$ cat config.mk
export PLATFORM = asap7
export DESIGN_NAME = multi_event_trace_filter
export DESIGN_NICKNAME = d
export VERILOG_FILES = /design/src/rtl/continuous_monitoring_system_pkg.sv /design/src/rtl/trace_instr_classifier.sv /design/src/rtl/multi_event_trace_filter.sv
export SDC_FILE = /design/constraint.sdc
export NUM_CORES = 1
export LEC_CHECK = 0
export ABC_AREA = 1
export BUFFER_PORTS_ARGS = -buffer_cell BUFx2_ASAP7_75t_R
export CAP_MARGIN = 10
export CORE_MARGIN = 0.75
export CORE_UTILIZATION = 50
export CORNER = WC
export CTS_CLUSTER_DIAMETER = 5
export DETAILED_ROUTE_END_ITERATION = 12
export GPL_ROUTABILITY_DRIVEN = 0
export PLACE_DENSITY = 0.81
export SLEW_MARGIN = 20
export SYNTH_ARGS = -nofsm -noshare
export SYNTH_HDL_FRONTEND = slang
export SYNTH_HIERARCHICAL = 1
export SYNTH_MINIMUM_KEEP_SIZE = 0
export SYNTH_SLANG_ARGS = --single-unit
$ cat constraint.sdc
# times in ps, capacitances in fF
create_clock -name clk -period 616 [get_ports clk]
set_input_delay 123.2 -clock clk [delete_from_list [all_inputs] [get_ports clk]]
set_output_delay 123.2 -clock clk [all_outputs]
set_load 5 [all_outputs]
$ cat src/rtl/continuous_monitoring_system_pkg.sv
// rtl/continuous_monitoring_system_pkg.sv - shared types and constants for the trace filter
package continuous_monitoring_system_pkg;

  localparam int RISC_V_INSTRUCTION_WIDTH            = 32;
  localparam int PERFORMANCE_EVENT_MOD_COUNTER_WIDTH = 16;
  localparam int CLASS_MASK_WIDTH                    = 5;

  typedef enum logic [2:0] {
    NONE      = 3'd0,
    BRANCH    = 3'd1,
    JUMP      = 3'd2,
    WFI       = 3'd3,
    TRAP      = 3'd4,
    INTERRUPT = 3'd5
  } trace_event_class_e;

  localparam int CLASS_BIT_BRANCH    = 0;
  localparam int CLASS_BIT_JUMP      = 1;
  localparam int CLASS_BIT_WFI       = 2;
  localparam int CLASS_BIT_TRAP      = 3;
  localparam int CLASS_BIT_INTERRUPT = 4;

  localparam logic [6:0]  OPCODE_BRANCH = 7'b1100011;
  localparam logic [6:0]  OPCODE_JAL    = 7'b1101111;
  localparam logic [6:0]  OPCODE_JALR   = 7'b1100111;
  localparam logic [31:0] WFI_ENCODING  = 32'h10500073;

endpackage

$ cat src/rtl/trace_instr_classifier.sv
// rtl/trace_instr_classifier.sv - decodes a retired instruction into a branch/jump/WFI one-hot
module trace_instr_classifier
  import continuous_monitoring_system_pkg::*;
#(
  parameter int INSTR_WIDTH = RISC_V_INSTRUCTION_WIDTH
) (
  input  logic [INSTR_WIDTH-1:0] instr,
  output logic [2:0]             class_onehot
);

  localparam logic [INSTR_WIDTH-1:0] WFI_WORD = INSTR_WIDTH'(WFI_ENCODING);

  logic [6:0] opcode;
  assign opcode = instr[6:0];

  assign class_onehot[0] = (opcode == OPCODE_BRANCH);
  assign class_onehot[1] = (opcode == OPCODE_JAL) || (opcode == OPCODE_JALR);
  assign class_onehot[2] = (instr == WFI_WORD);

endmodule

$ cat src/rtl/multi_event_trace_filter.sv
// rtl/multi_event_trace_filter.sv - programmable event-windowed trace filter
// Optional statistics counters: TRACE_FILTER_STATS_EN.
module multi_event_trace_filter
  import continuous_monitoring_system_pkg::*;
#(
  parameter int                      INSTR_WIDTH        = RISC_V_INSTRUCTION_WIDTH,
  parameter int                      COUNTER_WIDTH      = PERFORMANCE_EVENT_MOD_COUNTER_WIDTH,
  parameter int                      WINDOW_WIDTH       = 4,
  parameter int                      STAT_WIDTH         = 32,
  parameter logic [4:0]              DEFAULT_CLASS_MASK = 5'b10011,
  parameter logic [WINDOW_WIDTH-1:0] DEFAULT_WINDOW_LEN = WINDOW_WIDTH'(1)
) (
  input  logic                     clk,
  input  logic                     rst_n,
  input  logic                     pc_valid,
  input  logic [INSTR_WIDTH-1:0]   next_instr,
  input  logic [COUNTER_WIDTH-1:0] trap_counter,
  input  logic [COUNTER_WIDTH-1:0] interrupt_counter,
  input  logic                     cfg_load,
  input  logic [4:0]               cfg_class_mask,
  input  logic [WINDOW_WIDTH-1:0]  cfg_window_len,
  input  logic                     cfg_keep_event,
  output logic                     drop_instr,
  output logic [2:0]               send_reason,
  output logic [STAT_WIDTH-1:0]    sent_count,
  output logic [STAT_WIDTH-1:0]    dropped_count
);

  logic [4:0]               class_mask_q;
  logic [WINDOW_WIDTH-1:0]  window_len_q;
  logic                     keep_event_q;
  logic [WINDOW_WIDTH-1:0]  window_cnt_q;
  trace_event_class_e       reason_q;
  logic                     primed_q;
  logic [COUNTER_WIDTH-1:0] prev_trap_q;
  logic [COUNTER_WIDTH-1:0] prev_intr_q;

  logic [2:0]         instr_class;
  logic               branch_hit, jump_hit, wfi_hit, class_hit;
  logic               trap_hit, intr_hit, any_event;
  logic               window_open, keep;
  trace_event_class_e event_class, instr_reason, send_reason_e;

  trace_instr_classifier #(
    .INSTR_WIDTH (INSTR_WIDTH)
  ) u_classifier (
    .instr        (next_instr),
    .class_onehot (instr_class)
  );

  assign branch_hit = instr_class[0] & class_mask_q[CLASS_BIT_BRANCH];
  assign jump_hit   = instr_class[1] & class_mask_q[CLASS_BIT_JUMP];
  assign wfi_hit    = instr_class[2] & class_mask_q[CLASS_BIT_WFI];
  assign class_hit  = branch_hit | jump_hit | wfi_hit;

  // Counter events are suppressed until the previous-value registers are primed.
  assign trap_hit = primed_q & (trap_counter != prev_trap_q) & class_mask_q[CLASS_BIT_TRAP];
  assign intr_hit = primed_q & (interrupt_counter != prev_intr_q) & class_mask_q[CLASS_BIT_INTERRUPT];

  assign any_event   = (pc_valid & class_hit) | trap_hit | intr_hit;
  assign window_open = (window_cnt_q != '0);
  assign keep        = window_open | (keep_event_q & class_hit);
  assign drop_instr  = pc_valid & ~keep & rst_n;

  always_comb begin
    event_class = NONE;
    if (intr_hit)                   event_class = INTERRUPT;
    else if (trap_hit)              event_class = TRAP;
    else if (pc_valid && jump_hit)  event_class = JUMP;
    else if (pc_valid && branch_hit) event_class = BRANCH;
    else if (pc_valid && wfi_hit)   event_class = WFI;
  end

  always_comb begin
    instr_reason = NONE;
    if (jump_hit)        instr_reason = JUMP;
    else if (branch_hit) instr_reason = BRANCH;
    else if (wfi_hit)    instr_reason = WFI;
  end

  // An instruction kept only by keep_event reports its own class.
  always_comb begin
    send_reason_e = NONE;
    if (rst_n && pc_valid && keep) begin
      send_reason_e = window_open ? reason_q : instr_reason;
    end
  end
  assign send_reason = send_reason_e;

  always_ff @(posedge clk or negedge rst_n) begin
    if (!rst_n) begin
      class_mask_q <= DEFAULT_CLASS_MASK;
      window_len_q <= DEFAULT_WINDOW_LEN;
      keep_event_q <= 1'b0;
      window_cnt_q <= '0;
      reason_q     <= NONE;
      primed_q     <= 1'b0;
      prev_trap_q  <= '0;
      prev_intr_q  <= '0;
    end else begin
      if (cfg_load) begin
        class_mask_q <= cfg_class_mask;
        window_len_q <= cfg_window_len;
        keep_event_q <= cfg_keep_event;
      end
      primed_q    <= 1'b1;
      prev_trap_q <= trap_counter;
      prev_intr_q <= interrupt_counter;
      if (any_event) begin
        window_cnt_q <= window_len_q;
        reason_q     <= event_class;
      end else if (pc_valid && window_open) begin
        window_cnt_q <= window_cnt_q - {{(WINDOW_WIDTH-1){1'b0}}, 1'b1};
      end
    end
  end

`ifdef TRACE_FILTER_STATS_EN
  localparam logic [STAT_WIDTH-1:0] STAT_ONE = {{(STAT_WIDTH-1){1'b0}}, 1'b1};

  logic [STAT_WIDTH-1:0] sent_q;
  logic [STAT_WIDTH-1:0] dropped_q;

  always_ff @(posedge clk or negedge rst_n) begin
    if (!rst_n) begin
      sent_q    <= '0;
      dropped_q <= '0;
    end else if (pc_valid) begin
      if (keep) begin
        if (sent_q != '1) sent_q <= sent_q + STAT_ONE;
      end else begin
        if (dropped_q != '1) dropped_q <= dropped_q + STAT_ONE;
      end
    end
  end

  assign sent_count    = sent_q;
  assign dropped_count = dropped_q;
`else
  assign sent_count    = '0;
  assign dropped_count = '0;
`endif

endmodule

# Word-level counts from Yosys, hierarchy flattened
# Index checks and enable logic that the tools add are counted.
# totals
regBits	50
inputBits	78
out_inout_bits	68
wordCells	53
# op_classes
n_addsub	1
eq_ne	6
n_mux	12
bitwise_logic	17
n_reduce_logical	9
# op_table
op	n
$eq 32x29->1 const B	1
$ne 16x16->1	2
$eq 7x7->1 const B	3
$mux 2	6
$mux 3	4
$and 1x1->1	11
$mux 4	2
$logic_and 1x1->1	6
$or 1x1->1	5
$reduce_bool 4->1	1
$sub 4x1->4 const B	1
$reduce_bool 2->1	1
$logic_or 1x1->1	1
$not 1->1	1

# Logic depth before layout (Yosys ltp)
# Gate-level depths: netlist (run 1).
# logic_depth
word_depth	10
mapped_depth	14
mapped_depth_nobuf	14

# Hierarchy
# Netlist (run 1), hierarchy kept.
# by_module_without_submodules
module	n_inst	cells_per_inst	area_each_um2	seq_area_each_um2
multi_event_trace_filter	1	309	44.906	18.954
trace_instr_classifier	1	38	4.010	0.000

# Least setup slack after synthesis (run 1)
# No wires, ideal clock.
# synth_path
path_type	input port to output port
startpoint	input port next_instr[1]
endpoint	output port send_reason[1]
arrival_time_ps	403.2
required_time_ps	492.8
setup_slack_ps	89.6
stages	10
n_path_buf	0
path_cell_list	AND2x4 > NAND2x2 > NOR2x2 > NAND2x2 > NOR2x2 > NAND2x1 > AND3x1 > OA21x2 > OR3x1 > NOR2x1
# synth_via
elab_cells_between_ends	18
cone_classes	4 x eq/ne; 5 x mux; 7 x bitwise; 2 x reduce/logical
# synth_lines
element	line_no	source
start: declaration	multi_event_trace_filter.sv:16	input logic [INSTR_WIDTH-1:0] next_instr,
$eq 32x29->1 (*)	trace_instr_classifier.sv:18	assign class_onehot[2] = (instr == WFI_WORD);
named net instr_class[2]	multi_event_trace_filter.sv:38	logic [2:0] instr_class;
$and 1x1->1 (*)	multi_event_trace_filter.sv:53	assign wfi_hit = instr_class[2] & class_mask_q[CLASS_BIT_WFI];
$mux 2 / $or 1x1->1 (equally long branches)	multi_event_trace_filter.sv:78, multi_event_trace_filter.sv:54	
$mux 2 / $and 1x1->1 (equally long branches)	multi_event_trace_filter.sv:77, multi_event_trace_filter.sv:62	
$mux 2 / $or 1x1->1 (equally long branches)	multi_event_trace_filter.sv:76, multi_event_trace_filter.sv:62	
$mux 3 / $logic_and 1x1->1 (equally long branches)	multi_event_trace_filter.sv:85, multi_event_trace_filter.sv:84	
$mux 3 (*)	multi_event_trace_filter.sv:84	if (rst_n && pc_valid && keep) begin
end: declaration	multi_event_trace_filter.sv:24	output logic [2:0] send_reason,
# The timed path passes the listed nets; every way through them passes the cells marked *.

# Worst setup path in the final report (run 1)
# layout_path
startpoint	register window_cnt_q[1]
endpoint	output port send_reason[0]
# layout_via
elab_chain_len	4
elab_cells_between_ends	5
cone_classes	2 x mux; 1 x bitwise; 2 x reduce/logical
# layout_lines
element	line_no	source
start: declaration	multi_event_trace_filter.sv:32	logic [WINDOW_WIDTH-1:0] window_cnt_q;
start signal: assignment	multi_event_trace_filter.sv:110	window_cnt_q <= window_len_q;
start signal: assignment	multi_event_trace_filter.sv:113	window_cnt_q <= window_cnt_q - {{(WINDOW_WIDTH-1){1'b0}}, 1'b1};
$reduce_bool 4->1 (*)	multi_event_trace_filter.sv:61	assign window_open = (window_cnt_q != '0);
$or 1x1->1	multi_event_trace_filter.sv:62	assign keep = window_open | (keep_event_q & class_hit);
$logic_and 1x1->1	multi_event_trace_filter.sv:84	
$mux 3 (*)	multi_event_trace_filter.sv:84	
# Mark *: on every way between the ends. The rest lies on a longest branch, timed or not.

==> out/qor.yml, run 1 <==
finish:
  antennaDiodeCount: 0
  finish.utilization_pct: 60.4
  nNetsFinal: 563
  drive_gt1_share_pct: 33.5
  fillers: 558
  area_growth_pct: 18.7
  multi_input_area_um2: 23.9
  stdcell_area_um2: 58.0
  register_area_um2: 19.0
logic_synthesis:
  yosysTopAreaCellShare_pct: 38.7
  ys_top_cells_by_area: "DFFASRHQNx1 39%, NOR2x1 10%, BUFx2 9.8%"
  yosysMostFrequentCell: "BUFx2"
  synth_cell_types: 29
  ys_seq_area_share_pct: 38.7
  synth_top_cells_by_count: "66 x BUFx2, 57 x NOR2x1, 50 x DFFASRHQNx1, 35 x NAND2x1, 17 x XNOR2x2"
  synthCells: 347
  synthArstFlopShare_pct: 100
  syn-cell-area_um2: 48.9
  ys_seq_elements: 50
  syn_area_per_cell_um2: 0.141
  synth_ff_type: "DFFASRHQNx1"
  ys.warnings.count: 33
  yosysTopAreaCell: "DFFASRHQNx1"
worst_setup_path:
  critPathArrivalTime_ps: 467
  reg2reg_from: "prev_intr_q[6]"
  reg2reg_to: "window_cnt_q[1]"
  startpoint: "window_cnt_q[1]"
  r2r_cells: 10
  endpoint_kind: "primary output"
  rrSetupSlack_ps: 177
  critPathKind: "reg2out"
  worstPathMaxFanout: 7
  cp.required_ps: 493
  start_kind: "flop"
floorplan:
  core_um2: 96.1
  die_area_um2: 130
  die_width_um: 11.4
  start_util_pct: 50.9
  dieHeight_um: 11.4
  num_rows: 36
  io_pins: 146
timing:
  period_share_pct: 95.9
  timing.final.hold_violations: 0
  setup_viol: 0
  worstMarginPinSlew_ps: 214
  skew_ps: 10.4
  max_freq_mhz: 1690
  rsz0062_at_grt: "false"
  slew_headroom_pct: 33.1
  slew_viol_final: 0
  period_minus_slack_ps: 591
  tns_ps: 0
clocking:
  clk_latency_ps: 88
  cts_tree: "done"
  clockBufferDepth: 2
  htreeDepth: 2
  cts_buffers: 5
  cts_resized: 0
  hold_buffers: 0
  path_clk_slew_ps: 76
  clock-sinks: 50
  cts_root_buffer: "BUFx2"
drt:
  wl_per_cell_um: 1.36
  drc: 0
  wirelength_um: 758
  ant_nets: 0
  vias: 2879
  drt-initial-drc-count: 35
  dr.pass1.iters: 6
  vias_per_cell: 5.16
pwr:
  pwr-share-seq_pct: 40.9
  power.density_nw_per_um2: 3050
  share_comb_of_total_power_pct: 37.5
  p_leak_nw: 481
  finalPower_mw: 0.177
  swShare_pct: 38.5
  p_switching_mw: 0.0681
  ir_drop_uv: 1140
  internal-power_mw: 0.108
  p_clk_share_pct: 21.6
global_routing:
  track_usage_pct: 7.47
  gr-total-overflow: 0
  grt_pass1_wl_mm: 1.24
  grt_max_degree: 45
  first_global_vias: 3031
worst_hold_path:
  hold_class: "in2async"
run_status:
  status: "finished clean"
placed_design:
  io_buffers: 81
  dp_hpwl_um: 658
  placed_area_um2: 57.1
flow_run:
  cap_violations: 0
## cell families after synthesis
group                  Yosys count  synth area share (%)
AO/OA/AOI/OAI                   25                  5.16
XOR/XNOR                        49                  16.5
buffers and inverters           87                  12.2
flip-flops                      50                  38.7
other                            2                 0.179
AND/OR/NAND/NOR                134                  27.2
## layout by cell type, fill, tap and decap left out, types with 9 or more instances in the layout
cell / n
AO21x1: 12
INVx1: 14
XOR2x2: 16
TIELOx1: 64
BUFx2: 88
DFFASRHQNx1: 50
NOR2x1: 57
NAND2x2: 9
NAND2x1: 35
XNOR2x1: 16
XNOR2x2: 17
TIEHIx1: 51
## power by group through the flow
stage | Sequential, mW | Combinational (mW) | Clock, mW
floorplan | 0.0738 | 0.0573 | 0
CTS | 0.0726 | 0.0652 | 0.0391
finish | 0.0724 | 0.0664 | 0.0382
global route | 0.0729 | 0.0698 | 0.0417
global placement | 0.0741 | 0.0641 | 0
detailed placement | 0.0744 | 0.0650 | 0
## critical path, cell delays in order (launching register included)
cell and delay, ps:
DFFASRHQNx1 120, NAND2x1 38, NOR2x1 33, AND2x4 44
OA21x2 31, OR3x1 52, NOR2x1 18, BUFx2 43
## per-stage QoR
stage                     std cells  hold WS [ps]  setup WS, ps
after floorplan                 460          80.4          89.6
after global placement          548          85.0          33.9
after detailed placement        548          86.7          29.2
after CTS                       556          13.5          5.29
after global routing            558          8.69          3.38
final                           558          15.5          25.4
## layout make-up
class                           count  area share, %
Clock buffer                        6          0.980
Multi-Input combinational cell    208           41.2
Timing Repair Buffer               84           10.6
Tie cell                          115           8.67
Sequential cell                    50           32.7
Inverter                           21           1.98
Clock inverter                      2          0.327
Tap cell                           72           3.62
## worst max path at each step
stage | to | depth (start not counted)
global route | send_reason[0] | 7
finish | send_reason[0] | 7
floorplan | send_reason[1] | 10
detailed placement | send_reason[1] | 12
CTS | send_reason[0] | 7
global placement | send_reason[1] | 13
## flip-flops by register name, indices dropped and copies added (netlist names)
register      cells
reason_q          3
prev_intr_q      16
window_cnt_q      4
window_len_q      4
prev_trap_q      16
class_mask_q      5
keep_event_q      1
primed_q          1
## timing repair
action                                  in CTS  in global routing
setup buffers                                0                  2
endpoints found under the hold margin        0                  0
endpoints found under the setup margin       0                  2
## routing by layer
layer  wire length [µm]  vias to the layer above  track usage (%)
M6                    0                        0                0
M5                   83                        0             4.81
M3                  370                      219             15.8
M7                    0                        -                0
M4                   77                      102             2.30
M2                  226                     1429             13.8
M1                    -                     1129                -
(Power assumes the default switching activity.)
==> run 2, diff against run 1 <==
--- a/config.mk
+++ b/config.mk
@@ -8,6 +8,7 @@
 export ABC_AREA = 1
 export BUFFER_PORTS_ARGS = -buffer_cell BUFx2_ASAP7_75t_R
 export CAP_MARGIN = 10
+export CORE_ASPECT_RATIO = 1.4
 export CORE_MARGIN = 0.75
 export CORE_UTILIZATION = 50
 export CORNER = WC
==> run 2 against run 1 <==
  * Global-route usage is 0.16 points higher
  * Clock-buffer cell count up 1
  * Sequential power about the same
  * Non-clock buffer count decreased by 1
  * Wire length is 1.7% higher
  * Die area increased by 0.34%
  * Maximum frequency up 0.12%
  * Flip-flop and latch count unchanged
  * Clock skew down 5.7 ps
  * First-iteration DRC count increased by 5.7%
  * Critical endpoint is now send_reason[1]
==> out/qor.yml, run 2 (synthesis gave the netlist of run 1 again) <==
run_status:
  status: "finished clean"
clocking:
  clockBufferDepth: 2
  path_clk_slew_ps: 42
  cts_tree: "done"
  clock-sinks: 50
  cts_root_buffer: "BUFx4"
  hold_buffers: 0
  cts_buffers: 5
  clk_latency_ps: 84
  cts_resized: 0
  htreeDepth: 2
  postCtsSetupRepairBufs: 0
floorplan:
  die_area_um2: 130
  dieHeight_um: 13.2
  die_width_um: 9.86
  num_rows: 43
  start_util_pct: 50.7
  core_um2: 96.5
  io_pins: 146
timing:
  setup_viol: 0
  period_minus_slack_ps: 590
  slew_headroom_pct: 56.0
  timing.final.hold_violations: 0
  timing.hold.ws_ps: 37.7
  worstMarginPinSlew_ps: 141
  skew_ps: 4.67
  tns_ps: 0
  period_share_pct: 95.8
  slew_viol_final: 0
  max_freq_mhz: 1700
  rsz0062_at_grt: "false"
drt:
  drt-m2-wl_um: 247
  ant_nets: 0
  top_layer: "M5"
  wl_per_cell_um: 1.35
  drc: 0
  routed-wl-m4_um: 84
  vias: 2851
  dr.pass1.iters: 2
  route.m3.wl_um: 376
  drt-initial-drc-count: 37
  wirelength_um: 771
  vias_per_cell: 4.99
flow_run:
  cap_violations: 0
worst_setup_path:
  reg2reg_from: "prev_intr_q[6]"
  cp_top_family: "simple AND/OR/NAND/NOR gates"
  crit_top_cell: "NOR2x1"
  critPathArrivalTime_ps: 467
  cp_cell_sequence: "BUFx2 -> INVx2 -> NOR2x1 -> NAND2x1 -> NOR2x1 -> NAND2x2 -> NOR2x2 -> NAND2x1 -> AND3x1 -> OA21x2 -> OR3x1 -> NOR2x1 -> BUFx2"
  start_kind: "primary input"
  slowest_stage: "AND3x1"
  reg2reg_to: "window_cnt_q[3]"
  max_stage_delay_ps: 47
  endpoint_kind: "primary output"
  rrSetupSlack_ps: 184
  r2r_cells: 10
  cp.required_ps: 493
  crit_buf_inv: 3
  startpoint: "next_instr[20]"
  worstPathMaxFanout: 2
  critPathKind: "in2out"
global_routing:
  gr-total-overflow: 0
  first_global_vias: 3072
  grt_max_degree: 51
  track_usage_pct: 7.63
  grt_pass1_wl_mm: 1.30
pwr:
  p_clk_share_pct: 24.7
  p_switching_mw: 0.0669
  power.density_nw_per_um2: 3130
  ir_drop_uv: 1250
  p_leak_nw: 486
  swShare_pct: 36.5
  internal-power_mw: 0.116
  pwr-share-seq_pct: 39.5
  share_comb_of_total_power_pct: 35.9
worst_hold_path:
  worstHoldStart: "interrupt_counter[9]"
  hold_class: "in2reg"
  whs_path_depth: 1
  hold_end: "prev_intr_q[9]"
finish:
  register_area_um2: 19.0
  multi_input_area_um2: 23.9
  reg.largest.list: "prev_intr_q: 16 flops, prev_trap_q: 16 flops, class_mask_q: 5 flops"
  layout_commonest_cell: "BUFx2"
  area_growth_pct: 19.9
  drive_gt1_share_pct: 33.4
  fillers: 527
  nNetsFinal: 562
  layout_common_cells: "82 x BUFx2, 64 x TIELOx1, 57 x NOR2x1"
  antennaDiodeCount: 0
placed_design:
  io_buffers: 81
  dp_hpwl_um: 664
## run 2: worst max-delay path by stage
stage,cells past startpoint,to
6_report,13,send_reason[1]
5_1_grt,7,send_reason[0]
4_1_cts,7,send_reason[0]
3_5_place_dp,13,send_reason[1]
3_3_place_gp,13,send_reason[1]
2_1_floorplan,10,send_reason[1]
## run 2: cell type report
class / count / share of cell area [%]
tie: 115 / 8.58
multi-input combinational: 208 / 40.8
timing repair buffer: 83 / 10.4
tap: 86 / 4.28
clock buffer: 7 / 1.52
clock inverter: 1 / 0.149
inverter: 21 / 1.96
sequential: 50 / 32.3
## run 2: power by group through the flow
stage          Clock (mW)  Combinational [mW]  Sequential (mW)
4_1_cts            0.0462              0.0653           0.0726
5_1_grt            0.0483              0.0691           0.0729
3_5_place_dp            0              0.0650           0.0744
2_1_floorplan           0              0.0573           0.0738
3_3_place_gp            0              0.0642           0.0741
6_report           0.0453              0.0658           0.0724
## run 2: through the flow
| stage | instances | utilization, % | area (µm²) | power [mW] | setup slack (ps) |
|---|---|---|---|---|---|
| floorplan | 460 | - | 53.9 | 0.131 | 89.6 |
| global placement | 562 | 59.6 | 57.6 | 0.138 | 32.1 |
| detailed placement | 562 | 59.6 | 57.6 | 0.139 | 26.6 |
| CTS | 570 | 60.6 | 58.6 | 0.184 | 19.7 |
| global route | 571 | 60.7 | 58.6 | 0.190 | 4.39 |
| finish | 571 | 60.7 | 58.6 | 0.184 | 26.1 |
## run 2: metal layers
metal	up-vias	track usage, %
M1	1126	-
M4	67	3.58
M7	-	0
M3	196	15.7
M2	1462	13.7
M6	0	0
M5	0	4.59
